[config.mk]
export PLATFORM = ihp-sg13g2
export DESIGN_NAME = ecc_secded_pipe
export DESIGN_NICKNAME = d
export VERILOG_FILES = /design/src/rtl/ecc_secded_pipe.sv
export SDC_FILE = /design/constraint.sdc
export NUM_CORES = 1
export LEC_CHECK = 0
export BUFFER_PORTS_ARGS = -buffer_cell sg13g2_buf_2
export CORE_MARGIN = 25
export CORE_UTILIZATION = 55
export CTS_CLUSTER_DIAMETER = 30
export DETAILED_ROUTE_END_ITERATION = 6
export GPL_ROUTABILITY_DRIVEN = 0
export GPL_TIMING_DRIVEN = 0
export PLACE_DENSITY = 0.9
export SYNTH_ARGS = -nofsm -noshare
export SYNTH_HDL_FRONTEND = slang
export SYNTH_SLANG_ARGS = --single-unit
[constraint.sdc]
create_clock -name clk -period 1.8 [get_ports clk]
set_clock_uncertainty 0.2 [all_clocks]
set_input_delay 0.27 -clock clk [delete_from_list [all_inputs] [get_ports clk]]
set_output_delay 0.27 -clock clk [all_outputs]
set_load 0.02 [all_outputs]
[src/rtl/ecc_secded_pipe.sv]
// ---------------------------------------------------------------------------
// ecc_secded_pipe
// Pipelined SECDED (extended Hamming) checker/corrector for RAM/FIFO read
// paths, plus a combinational encoder that shares the same H-matrix.
//
// Ports
//   clk, rst_n                 clock, asynchronous active-low reset
//   enc_data  / enc_parity     combinational encoder (write side)
//   in_valid/in_ready          input handshake
//   in_data, in_parity         stored word and its stored check bits
//   in_bypass                  pass the beat through unchecked
//   out_valid/out_ready        output handshake
//   out_data                   corrected data
//   out_syndrome               {overall mismatch, Hamming syndrome}
//   out_sbit_err/out_dbit_err  correctable / uncorrectable classification
//   clr_cnt                    synchronous clear of counters and capture
//   cnt_sbit, cnt_dbit         saturating error counters
//   first_err_vld/_syn         syndrome of the first erroring beat
// ---------------------------------------------------------------------------
module ecc_secded_pipe #(
   parameter int DATA_WIDTH   = 13,
   // r+1, where r is the smallest value with 2^r >= DATA_WIDTH+r+1.
   parameter int PARITY_WIDTH = (DATA_WIDTH <= 4)  ? 4 :
                                (DATA_WIDTH <= 11) ? 5 :
                                (DATA_WIDTH <= 26) ? 6 :
                                (DATA_WIDTH <= 57) ? 7 : 8,
   parameter int PIPE_STAGES  = 2,
   parameter int CNT_WIDTH    = 16
) (
   input  logic                    clk,
   input  logic                    rst_n,
   input  logic [DATA_WIDTH-1:0]   enc_data,
   output logic [PARITY_WIDTH-1:0] enc_parity,
   input  logic                    in_valid,
   output logic                    in_ready,
   input  logic [DATA_WIDTH-1:0]   in_data,
   input  logic [PARITY_WIDTH-1:0] in_parity,
   input  logic                    in_bypass,
   output logic                    out_valid,
   input  logic                    out_ready,
   output logic [DATA_WIDTH-1:0]   out_data,
   output logic [PARITY_WIDTH-1:0] out_syndrome,
   output logic                    out_sbit_err,
   output logic                    out_dbit_err,
   input  logic                    clr_cnt,
   output logic [CNT_WIDTH-1:0]    cnt_sbit,
   output logic [CNT_WIDTH-1:0]    cnt_dbit,
   output logic                    first_err_vld,
   output logic [PARITY_WIDTH-1:0] first_err_syn
);

   localparam int R = PARITY_WIDTH - 1;
   localparam logic [CNT_WIDTH-1:0] CNT_MAX = '1;

   typedef struct packed {
      logic [DATA_WIDTH-1:0] data;
      logic                  sbit;
      logic                  dbit;
   } dec_t;

   // Column of data bit idx: the idx-th integer >= 3 that is not a power of two.
   function automatic int unsigned col_of(input int unsigned idx);
      int unsigned n;
      col_of = 0;
      n      = 0;
      for (int unsigned c = 3; c < 128; c++) begin
         if ((c & (c - 1)) != 0) begin
            if (n == idx) col_of = c;
            n++;
         end
      end
   endfunction

   function automatic logic [PARITY_WIDTH-1:0] calc_parity(input logic [DATA_WIDTH-1:0] d);
      logic [PARITY_WIDTH-1:0] p;
      int unsigned             c;
      p = '0;
      for (int i = 0; i < DATA_WIDTH; i++) begin
         c = col_of(i);
         for (int k = 0; k < R; k++)
            if (c[k]) p[k] = p[k] ^ d[i];
      end
      // Overall bit covers the data and the freshly computed Hamming bits.
      p[R] = (^d) ^ (^p[R-1:0]);
      return p;
   endfunction

   function automatic dec_t decode(input logic [DATA_WIDTH-1:0] d,
                                   input logic [PARITY_WIDTH-1:0] s);
      dec_t         res;
      logic [R-1:0] l;
      logic         hit;
      l        = s[R-1:0];
      res.data = d;
      res.sbit = 1'b0;
      res.dbit = 1'b0;
      hit      = 1'b0;
      if (s[R]) begin
         for (int i = 0; i < DATA_WIDTH; i++) begin
            if (col_of(i) == 32'(l)) begin
               res.data[i] = ~d[i];
               hit         = 1'b1;
            end
         end
         // No matching column: zero or power-of-two points at a check bit.
         if (hit || ((l & (l - R'(1))) == '0)) res.sbit = 1'b1;
         else                                    res.dbit = 1'b1;
      end else if (l != '0) begin
         res.dbit = 1'b1;
      end
      return res;
   endfunction

   logic [PARITY_WIDTH-1:0] w_in_syn;
   logic                    w_src_vld;
   logic [DATA_WIDTH-1:0]   w_src_data;
   logic [PARITY_WIDTH-1:0] w_src_syn;
   dec_t                    w_dec;
   logic                    w_out_adv;
   logic                    w_acc;

   logic                    r_out_valid;
   logic [DATA_WIDTH-1:0]   r_out_data;
   logic [PARITY_WIDTH-1:0] r_out_syn;
   logic                    r_out_sbit;
   logic                    r_out_dbit;
   logic [CNT_WIDTH-1:0]    r_cnt_sbit;
   logic [CNT_WIDTH-1:0]    r_cnt_dbit;
   logic                    r_first_vld;
   logic [PARITY_WIDTH-1:0] r_first_syn;

   assign enc_parity = calc_parity(enc_data);

   // A bypassed beat carries a zero syndrome, which decodes as "no error":
   // data passes untouched and neither flags nor counters react.
   always_comb begin
      // NOTE: default assigned first so no path through the block can infer a latch.
      w_in_syn = '0;
      if (!in_bypass) w_in_syn = in_parity ^ calc_parity(in_data);
   end

   always_comb begin
      w_dec = decode(w_src_data, w_src_syn);
   end

   assign w_out_adv = !r_out_valid || out_ready;

   generate
      if (PIPE_STAGES == 1) begin : g_one
         assign in_ready   = w_out_adv;
         assign w_src_vld  = in_valid;
         assign w_src_data = in_data;
         assign w_src_syn  = w_in_syn;
      end else begin : g_two
         logic                    r_s1_vld;
         logic [DATA_WIDTH-1:0]   r_s1_data;
         logic [PARITY_WIDTH-1:0] r_s1_syn;

         always_ff @(posedge clk or negedge rst_n) begin
            if (!rst_n) begin
               r_s1_vld  <= 1'b0;
               r_s1_data <= '0;
               r_s1_syn  <= '0;
            end else if (in_ready) begin
               r_s1_vld <= in_valid;
               if (in_valid) begin
                  r_s1_data <= in_data;
                  r_s1_syn  <= w_in_syn;
               end
            end
         end

         assign in_ready   = !r_s1_vld || w_out_adv;
         assign w_src_vld  = r_s1_vld;
         assign w_src_data = r_s1_data;
         assign w_src_syn  = r_s1_syn;
      end
   endgenerate

   // Output stage only loads when it advances, so a stalled beat holds every out_*.
   always_ff @(posedge clk or negedge rst_n) begin
      // NOTE: sequential state uses non-blocking assignments so every flop samples pre-edge values.
      if (!rst_n) begin
         r_out_valid <= 1'b0;
         r_out_data  <= '0;
         r_out_syn   <= '0;
         r_out_sbit  <= 1'b0;
         r_out_dbit  <= 1'b0;
      end else if (w_out_adv) begin
         r_out_valid <= w_src_vld;
         if (w_src_vld) begin
            r_out_data <= w_dec.data;
            r_out_syn  <= w_src_syn;
            r_out_sbit <= w_dec.sbit;
            r_out_dbit <= w_dec.dbit;
         end
      end
   end

   assign w_acc = r_out_valid && out_ready;

   // clr_cnt takes priority over a beat leaving in the same cycle.
   always_ff @(posedge clk or negedge rst_n) begin
      if (!rst_n) begin
         r_cnt_sbit  <= '0;
         r_cnt_dbit  <= '0;
         r_first_vld <= 1'b0;
         r_first_syn <= '0;
      end else if (clr_cnt) begin
         r_cnt_sbit  <= '0;
         r_cnt_dbit  <= '0;
         r_first_vld <= 1'b0;
         r_first_syn <= '0;
      end else if (w_acc) begin
         if (r_out_sbit && r_cnt_sbit != CNT_MAX) r_cnt_sbit <= r_cnt_sbit + CNT_WIDTH'(1);
         if (r_out_dbit && r_cnt_dbit != CNT_MAX) r_cnt_dbit <= r_cnt_dbit + CNT_WIDTH'(1);
         if ((r_out_sbit || r_out_dbit) && !r_first_vld) begin
            r_first_vld <= 1'b1;
            r_first_syn <= r_out_syn;
         end
      end
   end

   assign out_valid     = r_out_valid;
   assign out_data      = r_out_data;
   assign out_syndrome  = r_out_syn;
   assign out_sbit_err  = r_out_sbit;
   assign out_dbit_err  = r_out_dbit;
   assign cnt_sbit      = r_cnt_sbit;
   assign cnt_dbit      = r_cnt_dbit;
   assign first_err_vld = r_first_vld;
   assign first_err_syn = r_first_syn;

endmodule

==> results of run 1 <==
cells in the mapped netlist, types with 2 or more instances:
master	instances	area share (%)
sg13g2_dfrbpq_1	81	52
sg13g2_xnor2_1	59	11
sg13g2_nand2_1	50	4.8
sg13g2_nor2_1	43	4.1
sg13g2_xor2_1	31	5.9
sg13g2_o21ai_1	24	2.9
sg13g2_mux2_1	22	5.3
sg13g2_buf_1	17	1.6
sg13g2_nand3_1	14	1.7
sg13g2_nand4_1	11	1.6
sg13g2_inv_1	8	0.57
sg13g2_nor3_1	8	0.96
sg13g2_nand2b_1	7	0.84
sg13g2_a21oi_1	6	0.72
sg13g2_a22oi_1	5	0.72
sg13g2_and2_1	5	0.60
sg13g2_nor2b_1	5	0.60
sg13g2_and3_1	3	0.50
sg13g2_and4_1	3	0.57
sg13g2_nand3b_1	3	0.50
sg13g2_nor3_2	2	0.43
cell type report:
class / instances / area [um2]
Sequential cell: 81 / 3970
Buffer: 19 / 156
Multi-Input combinational cell: 307 / 3420
Clock buffer: 17 / 392
Inverter: 8 / 43.5
Timing Repair Buffer: 147 / 1410
Fill cell: 577 / 3760
Clock inverter: 15 / 81.6
flip-flops by register name, indices dropped and copies added (netlist names):
| register | flops |
|---|---|
| g_two.r_s1_data | 13 |
| first_err_syn | 6 |
| out_syndrome | 6 |
| g_two.r_s1_vld | 1 |
| out_valid | 1 |
| first_err_vld | 1 |
| cnt_sbit | 16 |
| out_sbit_err | 1 |
| out_dbit_err | 1 |
| g_two.r_s1_syn | 6 |
| out_data | 13 |
| cnt_dbit | 16 |
cell families (layout without fill, tap and decap cells):
logic type | count (synthesis) | count (layout)
and+or+nand+nor | 158 | 158
xor gates and xnor gates | 90 | 90
DFF | 81 | 81
AOI/OAI and AO/OA | 37 | 37
buffers and inverters | 27 | 206
muxes | 22 | 22
layer usage:
layer   wire (um)  GRT usage, %  part of all wire (%)
Metal5          0             0                     0
Metal4        187             0                   1.2
Metal3       6520          11.1                    41
Metal2       9110          20.5                    58
critical path, stage by stage:
cell and delay [ns]:
sg13g2_dlygate4sd3_1 0.35, sg13g2_buf_2 0.10, sg13g2_and3_1 0.15, sg13g2_nand4_1 0.22, sg13g2_nor3_2 0.22, sg13g2_nand4_1 0.18
sg13g2_xor2_1 0.13, sg13g2_nor2_1 0.07
power by group:
| group | internal, mW | switching [mW] |
|---|---|---|
| Combinational | 0.418 | 0.545 |
| Sequential | 2.75 | 0.103 |
| Clock | 0.694 | 0.481 |
| Total | 3.86 | 1.13 |
metrics by stage:
step	area, um2	power, mW	cells	setup slack [ns]	hold slack (ns)
CTS	9460	5.02	594	0.114	0.00457
detailed placement	8710	3.82	545	0.144	0.0753
finish	9470	4.99	594	0.121	0.0240
floorplan	7580	3.43	415	0.238	0.0735
global route	9470	5.19	594	0.0197	0.00551
global placement	8520	3.77	519	0.117	0.0730
path summary, 6_finish.rpt:
kind                                         startpoint                            end  slack (ns)  cells past startpoint
worst min-delay path                       in_parity[2]  g_two.r_s1_syn[2]$_DFFE_PN0P_        0.02                      4
max in group asynchronous                         rst_n        cnt_dbit[3]$_DFFE_PN0P_        0.80                      4
worst min register to register  out_data[8]$_DFFE_PN0P_        out_data[8]$_DFFE_PN0P_        0.09                      2
worst max register to register  cnt_sbit[0]$_DFFE_PN0P_       cnt_sbit[14]$_DFFE_PN0P_        0.14                      7
worst max-delay path                          out_ready       cnt_dbit[12]$_DFFE_PN0P_        0.12                      8
min in group asynchronous                         rst_n    out_syndrome[4]$_DFFE_PN0P_        0.04                      2
repair_timing:
action / 4_1_cts / 5_1_grt
setup buffers: 0 / 0
endpoints found under the setup margin: 0 / 2
gates resized for setup: 0 / 1
hold endpoints to repair: 19 / 0
hold buffers: 17 / 0
==> results_tabular.tex, run 1 <==
\begin{tabular}{lr}
\hline
Metric & Value \\
\hline
\multicolumn{2}{l}{\textbf{Outcome}} \\
Outcome & complete, but fails checks \\
Violations in the final reports & max-fanout violations \\
\multicolumn{2}{l}{\textbf{Flow run}} \\
Max-cap violation count & 0 \\
\multicolumn{2}{l}{\textbf{Floorplanning}} \\
I/O pins & approximately 110 \\
Total die area & between 20,000 and 30,000 um2 \\
Height of the die & between 150 and 200 um \\
Width of the die & 167 um \\
Initial Utilization & between 50\% and 60\% \\
Tap cell instance count & 0 \\
Core footprint & approximately 13,000 um2 \\
Total number of placement rows & 30 \\
\multicolumn{2}{l}{\textbf{Finish}} \\
Post-layout util & between 70\% and 80\% \\
Proportion of layout cells with a drive suffix above 1 & a little over a fifth \\
Area added between synthesis and finish & 25.0\% \\
Most frequent standard cell in the layout excluding fill and tap cells & sg13g2\_buf\_2 \\
Most frequent cells in the layout & 105 x sg13g2\_buf\_2, 81 x sg13g2\_dfrbpq\_1, 59 x sg13g2\_xnor2\_1, 50 x sg13g2\_nand2\_1 \\
Antenna diode instance count & 0 \\
Final net count & roughly 620 \\
\multicolumn{2}{l}{\textbf{Timing}} \\
Final worst path period need & 1.68 ns \\
Final setup viols & 0 \\
Hold Vio Cnt, Final & 0 \\
Final worst-path cycle share & a little over 90\% \\
Fmax & about 600 MHz \\
Final setup TNS & 0 ns \\
Headroom to the max-slew limit & about nine tenths \\
Count of final max-slew check failures & 0 \\
Pins over their fanout limit & 1 \\
Slew @ Worst Pin & about 0.30 ns \\
RSZ-0062 raised after global routing & no \\
\multicolumn{2}{l}{\textbf{Setup path}} \\
Type of element launching the critical path & input pin \\
Data arrival time of the worst path & $\sim$1.7 ns \\
Critical setup path kind & in2reg \\
Crit Path Max Fanout & 5 \\
Critical path data required time & between 1.5 and 2 ns \\
Critical path capture point type & register \\
\multicolumn{2}{l}{\textbf{Placed design}} \\
Count of port buffers added during placement & 104 \\
DPL Wire Length & roughly 13 mm \\
\multicolumn{2}{l}{\textbf{Logic synthesis}} \\
Compound-Gate Fraction of Synth Area & 4.67\% \\
Mapped Area & around 7600 um2 \\
Dominant synthesized flop cell & sg13g2\_dfrbpq\_1 \\
Share of cell area taken by muxes after synthesis & under 10\% \\
Main combinational cell family by area after synthesis & simple AND/OR/NAND/NOR gates \\
Number of warnings printed during yosys synthesis & 1 \\
Nets in the synthesized netlist & 453 \\
Sequential element share of the synthesized area & $\sim$52\% \\
Simple logic cell fraction of the synthesized area & around 18\% \\
Number of flip-flops and latches in the synthesized netlist & between 80 and 90 \\
XOR/XNOR Fraction of Synth Area & 17.2\% \\
Mean post-synth cell area & 18.3 um2 \\
Post-synth cell types & 29 \\
Number of cells produced by synthesis & between 400 and 500 \\
\multicolumn{2}{l}{\textbf{GRT}} \\
Total congestion overflow & 0 \\
Largest net degree at the start of global routing & 17 \\
Total Routing Usage GR & $\sim$7.6\% \\
Wire length of the first global-routing pass & approximately 24 mm \\
Number of antenna violations at the first check in global routing & 0 \\
Via count of the first global-routing pass & roughly 3,400 \\
\multicolumn{2}{l}{\textbf{Clocking}} \\
CTS Buffer Depth & 2 \\
Root buf cell & sg13g2\_buf\_4 \\
Clock latency reported for the late side of the worst-skew pair & 0.33 ns \\
H-Tree Level Count & 4 \\
Count of clock tree sinks & 81 \\
Clock transition at the registers of the reported paths & 0.03 ns \\
TritonCTS clock tree & done \\
Number of clock buffers inserted by TritonCTS & 17 \\
\multicolumn{2}{l}{\textbf{Route}} \\
Detailed-route via count & $\sim$3,400 \\
Final antenna-violating net count & 0 \\
Routed WL & around 16 mm \\
DRC errors left & 0 \\
Drt via density & roughly 5.6 \\
DRC marker count from the first detailed-route iteration & 150 \\
Number of detailed-routing iterations run before antenna repair & 4 \\
Post-detailed-route wirelength per cell & around 27 um \\
\multicolumn{2}{l}{\textbf{Pwr}} \\
Worst IR drop on VDD & about 6.5 mV \\
Power per standard cell area & around 530 nW/um2 \\
Standby leakage power & approximately 300 nW \\
\multicolumn{2}{l}{\textbf{Worst hold path}} \\
Worst min path class & in2reg \\
\hline
\end{tabular}
(Power assumes the default switching activity.)
==> run 2: changes to the inputs <==
--- a/config.mk
+++ b/config.mk
@@ -7,12 +7,12 @@
 export LEC_CHECK = 0
 export BUFFER_PORTS_ARGS = -buffer_cell sg13g2_buf_2
 export CORE_MARGIN = 25
-export CORE_UTILIZATION = 55
+export CORE_UTILIZATION = 40
 export CTS_CLUSTER_DIAMETER = 30
 export DETAILED_ROUTE_END_ITERATION = 6
 export GPL_ROUTABILITY_DRIVEN = 0
 export GPL_TIMING_DRIVEN = 0
-export PLACE_DENSITY = 0.9
+export PLACE_DENSITY = 0.71
 export SYNTH_ARGS = -nofsm -noshare
 export SYNTH_HDL_FRONTEND = slang
 export SYNTH_SLANG_ARGS = --single-unit
==> results_tabular.tex, run 2 (synthesized netlist as in run 1, its figures left out) <==
\begin{tabular}{lr}
\hline
Metric & Value \\
\hline
\multicolumn{2}{l}{\textbf{Setup path}} \\
Critical setup path kind & reg2reg \\
Crit Path Max Fanout & 6 \\
Critical path data required time & 1.81 ns \\
Type of element launching the critical path & register \\
Data arrival time of the worst path & between 1.5 and 2 ns \\
Critical path capture point type & register \\
\multicolumn{2}{l}{\textbf{Worst hold path}} \\
Worst min path class & in2reg \\
\multicolumn{2}{l}{\textbf{Placed design}} \\
Placed cell areas & around 8700 um2 \\
Count of port buffers added during placement & 104 \\
DPL Wire Length & 13.0 mm \\
\multicolumn{2}{l}{\textbf{Pwr}} \\
Power per standard cell area & approximately 530 nW/um2 \\
Share of power burned in the clock network & 23.8\% \\
Relative contribution of sequential cells to total power & a little under three fifths \\
Worst IR drop on VDD & about 10 mV \\
Standby leakage power & 631 nW \\
Switching power & roughly 1.1 mW \\
Proportion of total power due to net switching & 22.8\% \\
Internal power consumption & roughly 3.9 mW \\
Combinational share of power & a little under a fifth \\
\multicolumn{2}{l}{\textbf{Clocking}} \\
TritonCTS clock tree & done \\
H-Tree Level Count & 4 \\
Number of clock buffers inserted by TritonCTS & 17 \\
CTS Buffer Depth & 2 \\
Count of clock tree sinks & about 80 \\
Total of cells resized after clock tree synthesis & 0 \\
Root buf cell & sg13g2\_buf\_4 \\
Clock latency reported for the late side of the worst-skew pair & approximately 0.34 ns \\
Clock transition at the registers of the reported paths & about 0.040 ns \\
\multicolumn{2}{l}{\textbf{Floorplanning}} \\
Initial Utilization & 40.7\% \\
Tap cell instance count & 0 \\
Core footprint & around 19,000 um2 \\
Total number of placement rows & 36 \\
Height of the die & 188 um \\
Width of the die & between 150 and 200 um \\
Total die area & around 35,000 um2 \\
I/O pins & about 110 \\
\multicolumn{2}{l}{\textbf{Finish}} \\
Final non-filler cell area & 9480 um2 \\
Antenna diode instance count & 0 \\
Post-layout util & 50.9\% \\
Most frequent cells in the layout & 105 x sg13g2\_buf\_2, 81 x sg13g2\_dfrbpq\_1, 59 x sg13g2\_xnor2\_1, 50 x sg13g2\_nand2\_1, 46 x sg13g2\_buf\_1 \\
Final net count & 622 \\
Area added between synthesis and finish & 25.1\% \\
Most frequent standard cell in the layout excluding fill and tap cells & sg13g2\_buf\_2 \\
Proportion of layout cells with a drive suffix above 1 & a little over a fifth \\
\multicolumn{2}{l}{\textbf{Route}} \\
Post-detailed-route wirelength per cell & 27.2 um \\
DRC marker count from the first detailed-route iteration & 162 \\
Detailed-route via count & 3,376 \\
Routed WL & $\sim$16 mm \\
Final antenna-violating net count & 0 \\
DRC errors left & 0 \\
Drt via density & between 5 and 6 \\
Number of detailed-routing iterations run before antenna repair & 4 \\
\multicolumn{2}{l}{\textbf{GRT}} \\
Largest net degree at the start of global routing & 17 \\
Via count of the first global-routing pass & 3,480 \\
Total Routing Usage GR & between 6 and 7\% \\
Wire length of the first global-routing pass & 24.8 mm \\
Total congestion overflow & 0 \\
Number of antenna violations at the first check in global routing & 0 \\
\multicolumn{2}{l}{\textbf{Flow run}} \\
Max-cap violation count & 0 \\
\multicolumn{2}{l}{\textbf{Timing}} \\
Count of final max-slew check failures & 0 \\
Fmax & between 600 and 700 MHz \\
Final worst-path cycle share & 92.3\% \\
Pins over their fanout limit & 1 \\
RSZ-0062 raised after global routing & no \\
Slew @ Worst Pin & 0.287 ns \\
Hold Vio Cnt, Final & 0 \\
Final setup TNS & 0 ns \\
Final setup viols & 0 \\
Headroom to the max-slew limit & 88.6\% \\
Final worst path period need & between 1.5 and 2 ns \\
\multicolumn{2}{l}{\textbf{Outcome}} \\
Violations in the final reports & max-fanout violations \\
Outcome & complete, but fails checks \\
\hline
\end{tabular}
## run 2: cell types whose count changed in the layout (fill, tap and decap cells not counted)
cell           delta
sg13g2_buf_1      +3
sg13g2_nor3_1     +1
sg13g2_nor3_2     -1
## run 2: per-layer routing
| layer | routed length, um | vias to the layer above | global-route usage [%] |
|---|---|---|---|
| Metal3 | 6680 | 54 | 9.16 |
| Metal4 | 306 | 4 | 0 |
| Metal5 | 17 | - | 0 |
| Metal2 | 9210 | 1521 | 16.6 |
| Metal1 | - | 1797 | - |
## run 2: final cells by class
class,instances,area (um2)
buffer,19,156
clock buffer,17,392
clock inverter,15,81.6
fill,1045,9130
inverter,8,43.5
multi-input combinational,307,3410
sequential,81,3970
timing repair buffer,150,1430
## run 2: path summary, 6_finish.rpt
check | depth (start not counted) | endpoint | slack (ns) | start
min in group asynchronous | 2 | first_err_vld$_DFFE_PN0P_ | 0.10 | rst_n
min | 3 | first_err_vld$_DFFE_PN0P_ | 0.02 | clr_cnt
min reg2reg | 2 | first_err_syn[5]$_DFFE_PN0P_ | 0.08 | first_err_syn[5]$_DFFE_PN0P_
max | 7 | cnt_sbit[10]$_DFFE_PN0P_ | 0.14 | cnt_sbit[0]$_DFFE_PN0P_
max in group asynchronous | 4 | out_data[4]$_DFFE_PN0P_ | 0.74 | rst_n
max reg2reg | 7 | cnt_sbit[10]$_DFFE_PN0P_ | 0.14 | cnt_sbit[0]$_DFFE_PN0P_
## run 2: worst max-delay path, stage by stage, from the launching register on
cell             delay, ns
sg13g2_dfrbpq_1       0.24
sg13g2_and4_1         0.20
sg13g2_buf_8          0.09
sg13g2_nand4_1        0.25
sg13g2_nor2_2         0.17
sg13g2_nand4_1        0.20
sg13g2_xor2_1         0.14
sg13g2_nor2_1         0.07
## run 2: power groups by stage
stage               Combinational, mW  Sequential (mW)  Clock (mW)
finish                          0.956             2.86        1.19
global route                     1.05             2.88        1.30
CTS                             0.970             2.86        1.22
detailed placement              0.946             2.89           0
global placement                0.905             2.88           0
floorplan                       0.471             2.95           0
## run 2: what timing repair did
action	in CTS	in global routing
hold endpoints to repair	17	0
hold buffers	17	0
setup buffers	0	3
setup endpoints to repair	0	1
## run 2: through the flow
stage	hold WS [ns]	total power, mW	setup slack [ns]	std cells
finish	0.0184	5.01	0.139	597
global route	0.00599	5.22	0.0229	597
CTS	0.00282	5.05	0.140	594
detailed placement	0.0763	3.83	0.153	545
global placement	0.0722	3.79	0.0843	519
floorplan	0.0735	3.43	0.238	415
==> run 3: changes to the inputs <==
--- a/config.mk
+++ b/config.mk
@@ -5,10 +5,9 @@
 export SDC_FILE = /design/constraint.sdc
 export NUM_CORES = 1
 export LEC_CHECK = 0
-export BUFFER_PORTS_ARGS = -buffer_cell sg13g2_buf_2
+export BUFFER_PORTS_ARGS = -buffer_cell sg13g2_buf_4
 export CORE_MARGIN = 25
 export CORE_UTILIZATION = 40
-export CTS_CLUSTER_DIAMETER = 30
 export DETAILED_ROUTE_END_ITERATION = 6
 export GPL_ROUTABILITY_DRIVEN = 0
 export GPL_TIMING_DRIVEN = 0
@@ -16,3 +15,4 @@
 export SYNTH_ARGS = -nofsm -noshare
 export SYNTH_HDL_FRONTEND = slang
 export SYNTH_SLANG_ARGS = --single-unit
+export TNS_END_PERCENT = 1
==> results_tabular.tex, run 3 (synthesized netlist as in run 1, its figures left out) <==
\begin{tabular}{lr}
\hline
Metric & Value \\
\hline
\multicolumn{2}{l}{\textbf{Finish}} \\
Final net count & a little over 600 \\
Non-filler cells in the finished layout & about 600 \\
Most frequent cells in the layout & 105 x sg13g2\_buf\_4, 81 x sg13g2\_dfrbpq\_1, 59 x sg13g2\_xnor2\_1, 50 x sg13g2\_nand2\_1, 43 x sg13g2\_nor2\_1 \\
Most frequent standard cell in the layout excluding fill and tap cells & sg13g2\_buf\_4 \\
Antenna diode instance count & 0 \\
Proportion of layout cells with a drive suffix above 1 & between 20\% and 30\% \\
Area added between synthesis and finish & 32.4\% \\
\multicolumn{2}{l}{\textbf{Floorplanning}} \\
Total number of placement rows & 36 \\
Height of the die & between 150 and 200 um \\
Width of the die & $\sim$190 um \\
I/O pins & $\sim$110 \\
Tap cell instance count & 0 \\
Total die area & about 35,000 um2 \\
Core footprint & 18,600 um2 \\
Initial Utilization & $\sim$41\% \\
\multicolumn{2}{l}{\textbf{Clocking}} \\
Clock transition at the registers of the reported paths & 0.03 ns \\
Post-CTS Hold Fix Bufs & 18 \\
Root buf cell & sg13g2\_buf\_4 \\
Number of clock buffers inserted by TritonCTS & 17 \\
Clock latency reported for the late side of the worst-skew pair & $\sim$0.33 ns \\
Total of cells resized after clock tree synthesis & 0 \\
CTS Buffer Depth & 2 \\
Post-CTS Repair Setup Buffers & 0 \\
TritonCTS clock tree & done \\
Count of clock tree sinks & 81 \\
H-Tree Level Count & 4 \\
\multicolumn{2}{l}{\textbf{Timing}} \\
Final setup viols & 0 \\
Final worst-path cycle share & a little over 90\% \\
Post-layout worst setup margin & $\sim$0.14 ns \\
Headroom to the max-slew limit & about nine tenths \\
Hold Vio Cnt, Final & 0 \\
Fmax & 601 MHz \\
Final worst path period need & about 1.7 ns \\
Count of final max-slew check failures & 0 \\
Pins over their fanout limit & 1 \\
Final setup TNS & 0 ns \\
Slew @ Worst Pin & approximately 0.29 ns \\
RSZ-0062 raised after global routing & no \\
\multicolumn{2}{l}{\textbf{Placed design}} \\
Count of port buffers added during placement & between 100 and 150 \\
Setup WS pre-CTS & 0.182 ns \\
Placed cells & 544 \\
DPL Wire Length & approximately 13 mm \\
\multicolumn{2}{l}{\textbf{Setup path}} \\
Endpoint of the worst-slack reg-to-reg timing path & cnt\_sbit[14]\$\_DFFE\_PN0P\_ \\
Data arrival time of the worst path & 1.67 ns \\
Critical setup path kind & in2reg \\
Type of element launching the critical path & input pin \\
Register-to-register setup slack & 0.19 ns \\
Crit Path Max Fanout & 5 \\
Worst Reg2Reg Path Length in Cells & 7 \\
Critical path capture point type & register \\
Critical path data required time & about 1.8 ns \\
Startpoint of the worst register-to-register path & cnt\_sbit[0]\$\_DFFE\_PN0P\_ \\
\multicolumn{2}{l}{\textbf{Flow run}} \\
Max-cap violation count & 0 \\
\multicolumn{2}{l}{\textbf{Route}} \\
DRC errors left & 0 \\
Drt via density & between 5 and 6 \\
Final antenna-violating net count & 0 \\
Post-detailed-route wirelength per cell & between 20 and 30 um \\
Detailed-route via count & between 3,000 and 4,000 \\
Number of detailed-routing iterations run before antenna repair & 4 \\
DRC marker count from the first detailed-route iteration & roughly 150 \\
Routed WL & 15.8 mm \\
\multicolumn{2}{l}{\textbf{GRT}} \\
Largest net degree at the start of global routing & 17 \\
Total congestion overflow & 0 \\
Wire length of the first global-routing pass & around 25 mm \\
Total Routing Usage GR & around 6.2\% \\
Via count of the first global-routing pass & $\sim$3,500 \\
Number of antenna violations at the first check in global routing & 0 \\
\multicolumn{2}{l}{\textbf{Worst hold path}} \\
Launch instance of the worst min-delay path & in\_parity[4] \\
Worst min path class & in2reg \\
Cell depth of the worst hold path & 5 \\
Hold worst-path end & g\_two.r\_s1\_syn[4]\$\_DFFE\_PN0P\_ \\
\multicolumn{2}{l}{\textbf{Pwr}} \\
Worst IR drop on VDD & 18.4 mV \\
Standby leakage power & approximately 610 nW \\
Power per standard cell area & 510 nW/um2 \\
\multicolumn{2}{l}{\textbf{Outcome}} \\
Violations in the final reports & max-fanout violations \\
Outcome & complete, but fails checks \\
\hline
\end{tabular}
[run 3: layout make-up]
| type | count | area, um2 |
|---|---|---|
| plain buffers | 19 | 156 |
| clock buffers | 17 | 392 |
| clock inverters | 15 | 81.6 |
| fillers | 1016 | 8580 |
| inverters | 8 | 43.5 |
| multi-input cells | 307 | 3410 |
| flip-flops and latches | 81 | 3970 |
| repair buffers | 147 | 1980 |
[run 3: worst max-delay path by stage]
| stage | endpoint | cells past startpoint | from |
|---|---|---|---|
| floorplan | cnt_sbit[14]$_DFFE_PN0P_ | 7 | cnt_sbit[0]$_DFFE_PN0P_ |
| CTS | cnt_dbit[12]$_DFFE_PN0P_ | 8 | out_ready |
| detailed placement | cnt_dbit[12]$_DFFE_PN0P_ | 7 | out_ready |
| global route | cnt_sbit[3]$_DFFE_PN0P_ | 6 | cnt_sbit[8]$_DFFE_PN0P_ |
| finish | cnt_dbit[12]$_DFFE_PN0P_ | 8 | out_ready |
| global placement | cnt_sbit[14]$_DFFE_PN0P_ | 7 | cnt_sbit[0]$_DFFE_PN0P_ |
[run 3: metrics by stage]
stage | cell area (um2) | utilization, % | power [mW] | hold slack, ns
after floorplan | 7580 | - | 3.43 | 0.0735
after global placement | 9090 | 48.8 | 3.91 | 0.0759
after detailed placement | 9270 | 49.8 | 3.95 | 0.0816
after CTS | 10000 | 53.9 | 5.16 | 0.0599
after global routing | 10000 | 53.9 | 5.34 | 0.0676
final | 10000 | 53.9 | 5.12 | 0.0660
[run 3: metal layers]
layer / routed length, um / global-route usage, %
Metal2: 9140 / 16.3
Metal3: 6500 / 9.18
Metal4: 195 / 0
Metal5: 0 / 0
[run 3: where the power goes]
part           total, mW  internal, mW  switching, mW
Sequential          2.87          2.75          0.116
Combinational       1.07         0.531          0.540
Clock               1.18         0.695          0.485
[run 3: critical path, cell delays in order]
cell and delay [ns]:
sg13g2_dlygate4sd3_1 0.35, sg13g2_buf_4 0.10, sg13g2_and3_1 0.15, sg13g2_nand4_1 0.21, sg13g2_nor3_2 0.23, sg13g2_nand4_1 0.18
sg13g2_xor2_1 0.13, sg13g2_nor2_1 0.05
